`src/rtl/mealy_pkg.sv`:
```
// Shared helpers for the Mealy sequence detector: KMP-style transition and
// failure functions evaluated at elaboration time, plus the state-width rule.
package mealy_pkg;

    localparam int MAX_PATTERN_W = 16;

    // State register width for a pattern of the given length (legal range 2..16).
    function automatic int state_w(input int width);
        return (width < 2) ? 1 : $clog2(width);
    endfunction

    // Bit idx of a pattern word, using a shift so the index needs no width cast.
    function automatic logic bit_at(input logic [MAX_PATTERN_W-1:0] pattern, input int idx);
        logic [MAX_PATTERN_W-1:0] sh;
        sh = pattern >> idx;
        return sh[0];
    endfunction

    // Longest proper prefix of the pattern that is also a suffix of it.
    // Received-order position m corresponds to pattern bit width-1-m.
    function automatic int fail_len(input logic [MAX_PATTERN_W-1:0] pattern, input int width);
        logic ok;
        for (int j = width - 1; j > 0; j--) begin
            ok = 1'b1;
            for (int i = 0; i < j; i++) begin
                if (bit_at(pattern, width - 1 - i) != bit_at(pattern, j - 1 - i))
                    ok = 1'b0;
            end
            if (ok)
                return j;
        end
        return 0;
    endfunction

    // Next state from state k on input bit b. A completed match goes to the
    // overlap fallback or to 0; otherwise the longest pattern prefix that is a
    // suffix of (first k pattern bits followed by b), capped below width.
    function automatic int next_state(input logic [MAX_PATTERN_W-1:0] pattern, input int width,
                                      input int state, input logic b, input logic overlap);
        int   m;
        int   top;
        logic s_m;
        logic ok;
        if (state == width - 1 && b == bit_at(pattern, width - 1 - state))
            return overlap ? fail_len(pattern, width) : 0;
        top = (state + 1 < width - 1) ? state + 1 : width - 1;
        for (int j = top; j > 0; j--) begin
            ok = 1'b1;
            for (int i = 0; i < j; i++) begin
                m   = state + 1 - j + i;
                s_m = (m < state) ? bit_at(pattern, width - 1 - m) : b;
                if (s_m != bit_at(pattern, width - 1 - i))
                    ok = 1'b0;
            end
            if (ok)
                return j;
        end
        return 0;
    endfunction

endpackage

```
`src/rtl/sat_counter.sv`:
```
// Saturating up-counter with a sticky saturation flag; clear beats increment.
module sat_counter #(
    parameter int W = 8
) (
    input  logic         clk,
    input  logic         reset,
    input  logic         clr,
    input  logic         inc,
    output logic [W-1:0] count,
    output logic         sat
);

    localparam logic [W-1:0] MAX = '1;

    // Count increments until all-ones, then holds; sat is set on reaching all-ones.
    always_ff @(posedge clk) begin
        // NOTE: registered state uses non-blocking assignments so every flop
        // samples the pre-edge values regardless of statement order.
        if (reset || clr) begin
            count <= '0;
            sat   <= 1'b0;
        end else if (inc) begin
            if (count != MAX)
                count <= count + 1'b1;
            if (count >= MAX - 1'b1)
                sat <= 1'b1;
        end
    end

endmodule

```
`src/rtl/mealy_seq_detector.sv`:
```
// Parametrised Mealy sequence detector with an elaboration-time KMP transition
// table, combinational match output and a saturating match counter.
module mealy_seq_detector
    import mealy_pkg::*;
#(
    parameter int                   PATTERN_W = 4,
    parameter logic [PATTERN_W-1:0] PATTERN   = 4'b1011,
    parameter int                   OVERLAP   = 1,
    parameter int                   CNT_W     = 8
) (
    input  logic                          clk,
    input  logic                          reset,
    input  logic                          en,
    input  logic                          data_in,
    input  logic                          clr_cnt,
    output logic                          match,
    output logic [state_w(PATTERN_W)-1:0] state_out,
    output logic [CNT_W-1:0]              match_count,
    output logic                          cnt_sat
);

    localparam int SW = state_w(PATTERN_W);
    localparam int NUM_CODES = 2 ** SW;
    localparam logic [MAX_PATTERN_W-1:0] PAT16 = MAX_PATTERN_W'(PATTERN);
    localparam logic OVL = (OVERLAP != 0);

    localparam logic [SW-1:0] S_IDLE = '0;
    localparam logic [SW-1:0] S_LAST = SW'(PATTERN_W - 1);

    logic [SW-1:0] state;
    logic [SW-1:0] trans_tbl [NUM_CODES][2];

    // Constant transition table; unused encodings fall back to the idle state.
    for (genvar k = 0; k < NUM_CODES; k++) begin : g_state
        for (genvar b = 0; b < 2; b++) begin : g_bit
            if (k < PATTERN_W) begin : g_legal
                assign trans_tbl[k][b] = SW'(next_state(PAT16, PATTERN_W, k, (b != 0), OVL));
            end else begin : g_unused
                assign trans_tbl[k][b] = S_IDLE;
            end
        end
    end

    // Mealy output: final pattern bit presented while in the last state.
    assign match = en & ~reset & (state == S_LAST) & (data_in == PATTERN[0]);

    // State register advances only on enabled samples; reset discards progress.
    always_ff @(posedge clk) begin
        if (reset)
            state <= S_IDLE;
        else if (en)
            state <= trans_tbl[state][data_in];
    end

    assign state_out = state;

    sat_counter #(
        .W(CNT_W)
    ) u_cnt (
        .clk  (clk),
        .reset(reset),
        .clr  (clr_cnt),
        .inc  (match),
        .count(match_count),
        .sat  (cnt_sat)
    );

endmodule

```
`config.mk`:
```
export PLATFORM = asap7
export DESIGN_NAME = mealy_seq_detector
export DESIGN_NICKNAME = d
export VERILOG_FILES = /design/src/rtl/mealy_pkg.sv /design/src/rtl/sat_counter.sv /design/src/rtl/mealy_seq_detector.sv
export SDC_FILE = /design/constraint.sdc
export NUM_CORES = 1
export LEC_CHECK = 0
export BUFFER_PORTS_ARGS = -buffer_cell BUFx2_ASAP7_75t_R
export CORE_MARGIN = 1
export CORE_UTILIZATION = 51
export CORNER = BC
export CTS_CLUSTER_SIZE = 25
export DETAILED_ROUTE_END_ITERATION = 7
export PLACE_DENSITY = 0.78
export SYNTH_ARGS = -nofsm -noshare
export SYNTH_HDL_FRONTEND = slang
export SYNTH_SLANG_ARGS = --single-unit
```
`constraint.sdc`:
```
# times in ps, capacitances in fF
create_clock -name clk -period 210 [get_ports clk]
set_clock_uncertainty 15 [all_clocks]
set_input_delay 31.5 -clock clk [delete_from_list [all_inputs] [get_ports clk]]
set_output_delay 31.5 -clock clk [all_outputs]
set_load 3 [all_outputs]
```
==> flow_summary.ini, run 1 <==
[detailed_routing]
wire_per_inst_um = 1.34
detail-route-antenna-nets = 0
dr.pass1.iters = 2
drtIter0Drc = 8
routed_wl_um = 156
drc = 0
viasPerCell = 5.78
via_count = 671

[synthesis]
synth_top_area_cell = DFFHQNx1
async_reset_ff_share_pct = 0
ys_seq_area_share_pct = 37.6
ys_types = 23
synthCells = 68
synth_area_um2 = 8.53
synth_top_flop_cell = DFFHQNx1
avgSynthCellArea_um2 = 0.125
yosysMostFrequentCell = INVx1
synth_top_cells_by_count = INVx1 (14), DFFHQNx1 (11), OR4x1 (5)
synth.area.top_cells = DFFHQNx1 (38%), INVx1 (7.2%), OR4x1 (6.0%), OR5x1 (5.5%), AND3x1 (4.1%)
syn_nets = 73
ys_warn_count = 1
synth-seq-cells = 11
synth_top_area_share_pct = 37.6

[clock_network]
htreeDepth = 1
clock_sinks = 11
cts_buffers = 3
clkTransAtPathRegs_ps = 15
insertion_delay_ps = 30
cts_setup_buffers = 0
cts_resized = 0
clockBufferDepth = 2
hold_buffers = 0
cts-root-buf = BUFx2
cts_tree = done

[timing]
rsz0062_at_grt = false
max-slew-margin-rel_pct = 87.2
timing.final.crit_period_ps = 204
period_share_pct = 97.1
clock.fmax_mhz = 4900
drv_slew = 0
worst_pin_slew_ps = 40.9
finalSetupTns_ps = 0
setup_violations = 0
final_hold_viol_count = 0

[worst_setup_path]
start_kind = register
critPathArrivalTime_ps = 157
worstPathRequired_ps = 164
cp_max_fo = 9
critPathTopFamily = buffers and inverters
crit_type = register to primary output
worstPathCellList = OR5x1, BUFx3, INVx8, BUFx2
slowest_stage = DFFHQNx1
cp_num_buf_inv = 3
cp-end-kind = primary output
max_stage_delay_ps = 42

[global_routing]
track_usage_pct = 5.77
grt_pass1_wl_um = 258
grt_max_degree = 10
grt_pass1_vias = 661
grt_overflow_total = 0

[placement]
io_buffers = 16
routabilityCongestion = 0.520
hpwl_um = 124
place_inst = 112

[power]
p_clk_share_pct = 36.5
powerDensity_nw_per_um2 = 13200
switching_share_pct = 22.8
peakVddDrop_uv = 3250
p_int_mw = 0.109
power.leakage_nw = 6.29
p_comb_share_pct = 6.7
p_seq_share_pct = 56.8
switchingPower_mw = 0.0323

[floorplanning]
die_area_um2 = 37.1
die_x_um = 6.09
die_y_um = 6.09
start_util_pct = 55.7
core-area_um2 = 15.3
num_io_pins = 17
num_rows = 14

[layout]
nets = 94
layout.cells.non_filler = 116
synthToLayoutAreaGrowth_pct = 26.0
drive_gt1_share_pct = 39.8
diodes = 0

[status]
outcome = completed

[run]
drv_cap = 0

[min_path]
hold_class = input port to register
path summary, 6_finish.rpt:
check	from	to	slack (ps)	cells after the start
min	clr_cnt	u_cnt.count[7]$_SDFFE_PP0P_	6	3
max reg2reg	u_cnt.count[6]$_SDFFE_PP0P_	u_cnt.count[4]$_SDFFE_PP0P_	39	4
min reg2reg	u_cnt.count[7]$_SDFFE_PP0P_	u_cnt.count[7]$_SDFFE_PP0P_	24	1
max	state_out[0]$_SDFFE_PP0P_	match	6	4
tightest hold or removal path: cells and delay by family:
family / cells / cell delay (ps)
AO/OA/AOI/OAI: 1 / 6
buffers and inverters: 1 / 11
AND/OR/NAND/NOR: 1 / 15
metrics by stage:
step | total power [mW] | hold WS (ps) | util [%] | area [µm²] | worst slack (ps)
2_1_floorplan | 0.0884 | 22.1 | - | 8.53 | 38.9
3_3_place_gp | 0.0923 | 23.8 | 68.3 | 10.5 | 28.7
3_5_place_dp | 0.0924 | 24.1 | 68.3 | 10.5 | 27.4
4_1_cts | 0.142 | 5.48 | 70.2 | 10.7 | 6.97
5_1_grt | 0.145 | 5.03 | 70.2 | 10.7 | 0.896
6_report | 0.141 | 5.87 | 70.2 | 10.7 | 6.11
registers in the layout, indices dropped and copies added, names as in the netlist:
signal       count
u_cnt.count      8
state_out        2
u_cnt.sat        1
kinds of logic after synthesis:
logic type	Yosys count	share of synthesized area (%)
AND/OR/NAND/NOR	27	32.6
buffers and inverters	17	11.3
AO/OA/AOI/OAI	13	18.5
flip-flops	11	37.6
layer usage:
| layer | GRT usage (%) | routed length (µm) |
|---|---|---|
| M3 | 10.6 | 68 |
| M7 | 0 | 0 |
| M4 | 3.31 | 16 |
| M5 | 3.52 | 12 |
| M2 | 11.2 | 59 |
| M6 | 0 | 0 |
area by class of cell:
class                      instances  area (µm²)
fill                              91        4.56
multi-input combinational         40        4.36
sequential                        11        3.21
timing repair buffer              17        1.25
inverter                          16       0.816
tap                               28       0.816
clock buffer                       4       0.292
layout by cell type, fill, tap and decap left out, drive strengths merged:
master / instances
OA21: 1
AND3: 4
BUF: 21
AND2: 3
AOI21: 1
AO21: 5
DFFHQN: 11
AO31: 1
OR4: 5
OAI21: 1
OA211: 3
INV: 16
OR2: 2
OR3: 3
AOI221: 1
NOR2: 3
NAND2: 1
OR5: 4
AND5: 2
power groups by stage:
stage / logic [mW] / registers [mW] / clock network (mW)
2_1_floorplan: 0.00556 / 0.0828 / 0
3_3_place_gp: 0.00942 / 0.0829 / 0
3_5_place_dp: 0.00954 / 0.0829 / 0
4_1_cts: 0.00954 / 0.0802 / 0.0520
5_1_grt: 0.00996 / 0.0801 / 0.0551
6_report: 0.00949 / 0.0802 / 0.0516
Power figures use the tool's default switching activity.
==> inputs of run 2 (changes only) <==
==> constraint.sdc (replaced) <==
# times in ps, capacitances in fF
create_clock -name clk -period 210 [get_ports clk]
set_clock_uncertainty 15 [all_clocks]
set_input_delay 21 -clock clk [delete_from_list [all_inputs] [get_ports clk]]
set_output_delay 21 -clock clk [all_outputs]
set_load 3 [all_outputs]
==> run 2 against run 1 <==
  * Global-route usage up 0.23 points
  * Sequential share of layout area down 0.60 points
  * Register-to-register slack worse by 4 ps
  * Via count up 2.5%
  * Combinational power up 18%
  * Clock-buffer cell count unchanged
  * Setup slack better by 5.0 ps
  * Critical path depth down 1
  * Non-clock buffer count up 3
  * Critical endpoint unchanged
==> flow_summary.ini, run 2 (synthesis gave the netlist of run 1 again) <==
[placement]
routabilityCongestion = 0.503
io_buffers = 16
hpwl_um = 121

[worst_setup_path]
critPathArrivalTime_ps = 163
slowest_stage = OR5x2
r2r-end = u_cnt.count[2]$_SDFFE_PP0P_
cp_max_fo = 9
reg2reg_slack_ps = 36
reg2reg_depth = 4
worstPathCellList = OR5x2, INVx8, BUFx2
worstPathRequired_ps = 174
crit_type = register to primary output
cp-end-kind = primary output
setup.worst_path.start = state_out[0]$_SDFFE_PP0P_
max_stage_delay_ps = 58
start_kind = register
worstSetupEndpoint = match
timing.rr.start = state_out[0]$_SDFFE_PP0P_

[power]
powerDensity_nw_per_um2 = 13100
power.leakage_nw = 6.37
peakVddDrop_uv = 4350
total_power_mw = 0.143

[layout]
mostFrequentLayoutCell = BUFx2
synthToLayoutAreaGrowth_pct = 28.6
top_register = u_cnt.count
drive_gt1_share_pct = 42.9
diodes = 0
nets = 97
final_cell_mix = BUFx2 (24), INVx1 (14), DFFHQNx1 (11)
largest_register_ff_count = 8

[clock_network]
cts_setup_buffers = 0
clock_sinks = 11
cts_buffers = 3
cts-root-buf = BUFx2
htreeDepth = 1
clkTransAtPathRegs_ps = 15
clockBufferDepth = 2
cts_tree = done
insertion_delay_ps = 29

[timing]
final_hold_viol_count = 0
finalSetupTns_ps = 0
timing.final.crit_period_ps = 199
drv_slew = 0
max-slew-margin-rel_pct = 86.8
setup_violations = 0
rsz0062_at_grt = false
worst_pin_slew_ps = 42.3
period_share_pct = 94.7
clock.fmax_mhz = 5030

[global_routing]
grt_max_degree = 10
grt_pass1_wl_um = 273
grt_pass1_vias = 666
grt_overflow_total = 0
track_usage_pct = 6.00

[detailed_routing]
wire_per_inst_um = 1.32
viasPerCell = 5.78
detail-route-antenna-nets = 0
via_count = 688
drtIter0Drc = 28
dr.pass1.iters = 3
routed_wl_um = 157
drc = 0

[floorplanning]
die_area_um2 = 37.1
start_util_pct = 55.7
die_y_um = 6.09
die_x_um = 6.09
core-area_um2 = 15.3
num_rows = 14
num_io_pins = 17

[run]
drv_cap = 0

[min_path]
hold_class = input port to register

[status]
outcome = completed
## run 2: cell count changes in the layout (fill, tap and decap cells not counted), sizes merged
cell	previous run	this run
BUF	21	24
## run 2: worst min path at each step
stage	from	end	depth (start not counted)
2_1_floorplan	reset	state_out[1]$_SDFFE_PP0P_	2
3_3_place_gp	u_cnt.count[7]$_SDFFE_PP0P_	u_cnt.count[7]$_SDFFE_PP0P_	1
3_5_place_dp	u_cnt.count[7]$_SDFFE_PP0P_	u_cnt.count[7]$_SDFFE_PP0P_	1
4_1_cts	en	state_out[0]$_SDFFE_PP0P_	2
5_1_grt	data_in	state_out[1]$_SDFFE_PP0P_	4
6_report	data_in	state_out[1]$_SDFFE_PP0P_	4
## run 2: layout make-up
type	count	area (µm²)
clock buffer	4	0.292
fill	97	4.34
multi-input combinational	40	4.37
sequential	11	3.21
tap	28	0.816
timing repair buffer	20	1.46
inverter	16	0.816
## run 2: timing repair
item / 4_1_cts / 5_1_grt
setup endpoints to repair: 0 / 1
resized for setup: 0 / 1
endpoints found under the hold margin: 3 / 1
hold buffers: 3 / 1
## run 2: per-layer routing
metal	GRT usage, %	up-vias	routed length (µm)
M1	-	286	-
M2	12.0	343	55
M3	11.7	47	75
M4	3.66	12	17
M5	2.18	0	8
M6	0	0	0
M7	0	-	0
## run 2: metrics by stage
| step | util (%) | hold WS, ps | setup WS (ps) | std cells | cell area (µm²) |
|---|---|---|---|---|---|
| floorplan | - | 11.6 | 38.9 | 68 | 8.53 |
| global placement | 67.7 | 23.7 | 24.9 | 111 | 10.4 |
| detailed placement | 67.7 | 24.2 | 22.4 | 111 | 10.4 |
| CTS | 71.0 | 0.130 | 2.34 | 118 | 10.9 |
| global route | 71.6 | 6.59 | 5.95 | 119 | 11.0 |
| finish | 71.6 | 7.67 | 11.1 | 119 | 11.0 |
## run 2: power by group
group / internal (mW) / switching [mW]
combinational: 0.00536 / 0.00579
sequential: 0.0796 / 0.000530
clock: 0.0253 / 0.0266
total: 0.110 / 0.0329
## run 2: critical path: cells and delay by family (launching register included)
| kind | cells | cell delay (ps) |
|---|---|---|
| and+or+nand+nor | 1 | 58 |
| DFF | 1 | 41 |
| buffers and inverters | 2 | 31 |
==> inputs of run 3 (changes only) <==
--- a/config.mk
+++ b/config.mk
@@ -6,12 +6,13 @@
 export NUM_CORES = 1
 export LEC_CHECK = 0
 export BUFFER_PORTS_ARGS = -buffer_cell BUFx2_ASAP7_75t_R
-export CORE_MARGIN = 1
-export CORE_UTILIZATION = 51
+export CORE_AREA = 1 1 5.1 5.3
 export CORNER = BC
+export CTS_BUF_LIST = BUFx4_ASAP7_75t_R BUFx8_ASAP7_75t_R
 export CTS_CLUSTER_SIZE = 25
 export DETAILED_ROUTE_END_ITERATION = 7
-export PLACE_DENSITY = 0.78
+export DIE_AREA = 0 0 6.1 6.3
+export PLACE_DENSITY = 0.79
 export SYNTH_ARGS = -nofsm -noshare
 export SYNTH_HDL_FRONTEND = slang
 export SYNTH_SLANG_ARGS = --single-unit
==> run 3 against run 2 <==
  * Routed wire length stayed put
  * Power is 9.0% higher
  * Register-to-register slack hardly changed
  * Setup slack worse by 6.3 ps
  * Critical path depth stayed put
  * Die area is 3.7% higher
  * Critical endpoint unchanged
  * Fmax is 3.1% lower
  * Sequential power hardly changed
  * Non-clock buffer count is 1 higher
  * Largest power group unchanged
  * Combinational power hardly changed
  * Flip-flop and latch count stayed put
==> flow_summary.ini, run 3 (synthesis gave the netlist of run 1 again) <==
[clock_network]
clock_sinks = 11
clockBufferDepth = 2
htreeDepth = 1
clkTransAtPathRegs_ps = 12
cts-root-buf = BUFx4
cts_setup_buffers = 0
cts_buffers = 3
insertion_delay_ps = 36
cts_tree = done

[worst_setup_path]
setup.worst_path.start = state_out[0]$_SDFFE_PP0P_
worstPathRequired_ps = 174
crit_type = register to primary output
critPathArrivalTime_ps = 169
slowest_stage = OR5x2
max_stage_delay_ps = 58
timing.rr.start = state_out[0]$_SDFFE_PP0P_
cp_max_fo = 9
worstSetupEndpoint = match
cp-end-kind = primary output
reg2reg_slack_ps = 35
r2r-end = u_cnt.count[2]$_SDFFE_PP0P_
worstPathCellList = OR5x2, INVx8, BUFx2
start_kind = register
reg2reg_depth = 4

[placement]
hpwl_um = 122
io_buffers = 16
routabilityCongestion = 0.497

[power]
power.leakage_nw = 6.52
p_clk_share_pct = 41.3
peakVddDrop_uv = 7090
switchingPower_mw = 0.0352
p_int_mw = 0.121
switching_share_pct = 22.5
powerDensity_nw_per_um2 = 14000
total_power_mw = 0.156
p_seq_share_pct = 51.5
p_comb_share_pct = 7.2

[floorplanning]
die_area_um2 = 38.4
die_x_um = 6.10
num_io_pins = 17
start_util_pct = 52.0
core-area_um2 = 16.4
die_y_um = 6.30
num_rows = 15

[layout]
final_cell_mix = BUFx2 (21), INVx1 (14), DFFHQNx1 (11)
synthToLayoutAreaGrowth_pct = 30.9
fin_util_pct = 68.1
largest_register_ff_count = 8
diodes = 0
mostFrequentLayoutCell = BUFx2
top_register = u_cnt.count
nets = 98
drive_gt1_share_pct = 43.5

[min_path]
hold_start = en
hold_class = input port to register
hold_path_depth = 3

[run]
drv_cap = 0

[detailed_routing]
viasPerCell = 5.69
drtIter0Drc = 27
detail-route-antenna-nets = 0
via_count = 694
wire_per_inst_um = 1.29
routed_wl_um = 157
dr.pass1.iters = 2
drc = 0

[timing]
clock.fmax_mhz = 4870
drv_slew = 0
period_share_pct = 97.7
finalSetupTns_ps = 0
max-slew-margin-rel_pct = 86.6
final_hold_viol_count = 0
worst_pin_slew_ps = 42.8
whs_ps = 5.47
timing.final.crit_period_ps = 205
setup_violations = 0
rsz0062_at_grt = false

[status]
outcome = completed

[global_routing]
grt_pass1_vias = 655
grt_pass1_wl_um = 259
grt_overflow_total = 0
track_usage_pct = 5.39
grt_max_degree = 10
==> run 3: changes by cell type in the layout (fill, tap and decap cells not counted), sizes merged <==
cell | previous run | this run
INV | 16 | 17
==> run 3: power by group through the flow <==
stage	logic [mW]	clock network (mW)	registers, mW
after floorplan	0.00556	0	0.0828
after global placement	0.00947	0	0.0829
after detailed placement	0.00941	0	0.0829
after CTS	0.0113	0.0646	0.0804
after global routing	0.0118	0.0671	0.0804
final	0.0113	0.0645	0.0804
==> run 3: through the flow <==
stage / area [µm²] / worst slack [ps] / instances
6_report: 11.2 / 4.76 / 122
2_1_floorplan: 8.53 / 38.9 / 68
5_1_grt: 11.2 / 1.31 / 122
4_1_cts: 11.2 / 5.81 / 122
3_3_place_gp: 10.4 / 25.2 / 113
3_5_place_dp: 10.4 / 23.1 / 113
==> run 3: critical path, delay by kind of cell (launching register included) <==
kind,cells,cell delay [ps]
AND/OR/NAND/NOR,1,58
buffers and inverters,2,31
flip-flops,1,40
==> run 3: timing repair <==
item,4_1_cts,5_1_grt
endpoints found under the hold margin,7,0
hold buffers,5,0
endpoints found under the setup margin,1,0
gates resized for setup,1,0
==> run 3: cell type report <==
type,count,area [µm²]
Sequential cell,11,3.21
Inverter,16,0.816
Fill cell,83,5.23
Clock inverter,1,0.0583
Timing Repair Buffer,21,1.53
Clock buffer,3,0.306
Multi-Input combinational cell,40,4.37
Tap cell,30,0.875
==> run 3: worst min-delay path by stage <==
stage | to | slack [ps]
3_5_place_dp | u_cnt.count[7]$_SDFFE_PP0P_ | 24
3_3_place_gp | u_cnt.count[7]$_SDFFE_PP0P_ | 23
2_1_floorplan | state_out[1]$_SDFFE_PP0P_ | 12
4_1_cts | state_out[0]$_SDFFE_PP0P_ | 5
5_1_grt | state_out[0]$_SDFFE_PP0P_ | 5
6_report | state_out[0]$_SDFFE_PP0P_ | 5
==> run 3: routing by layer <==
layer  vias to the layer above  global-route usage, %  wire (µm)
M5                           0                   1.31          3
M3                          45                   10.7         76
M7                           -                      0          0
M6                           0                      0          0
M1                         288                      -          -
M4                           9                   4.24         18
M2                         352                   10.2         57
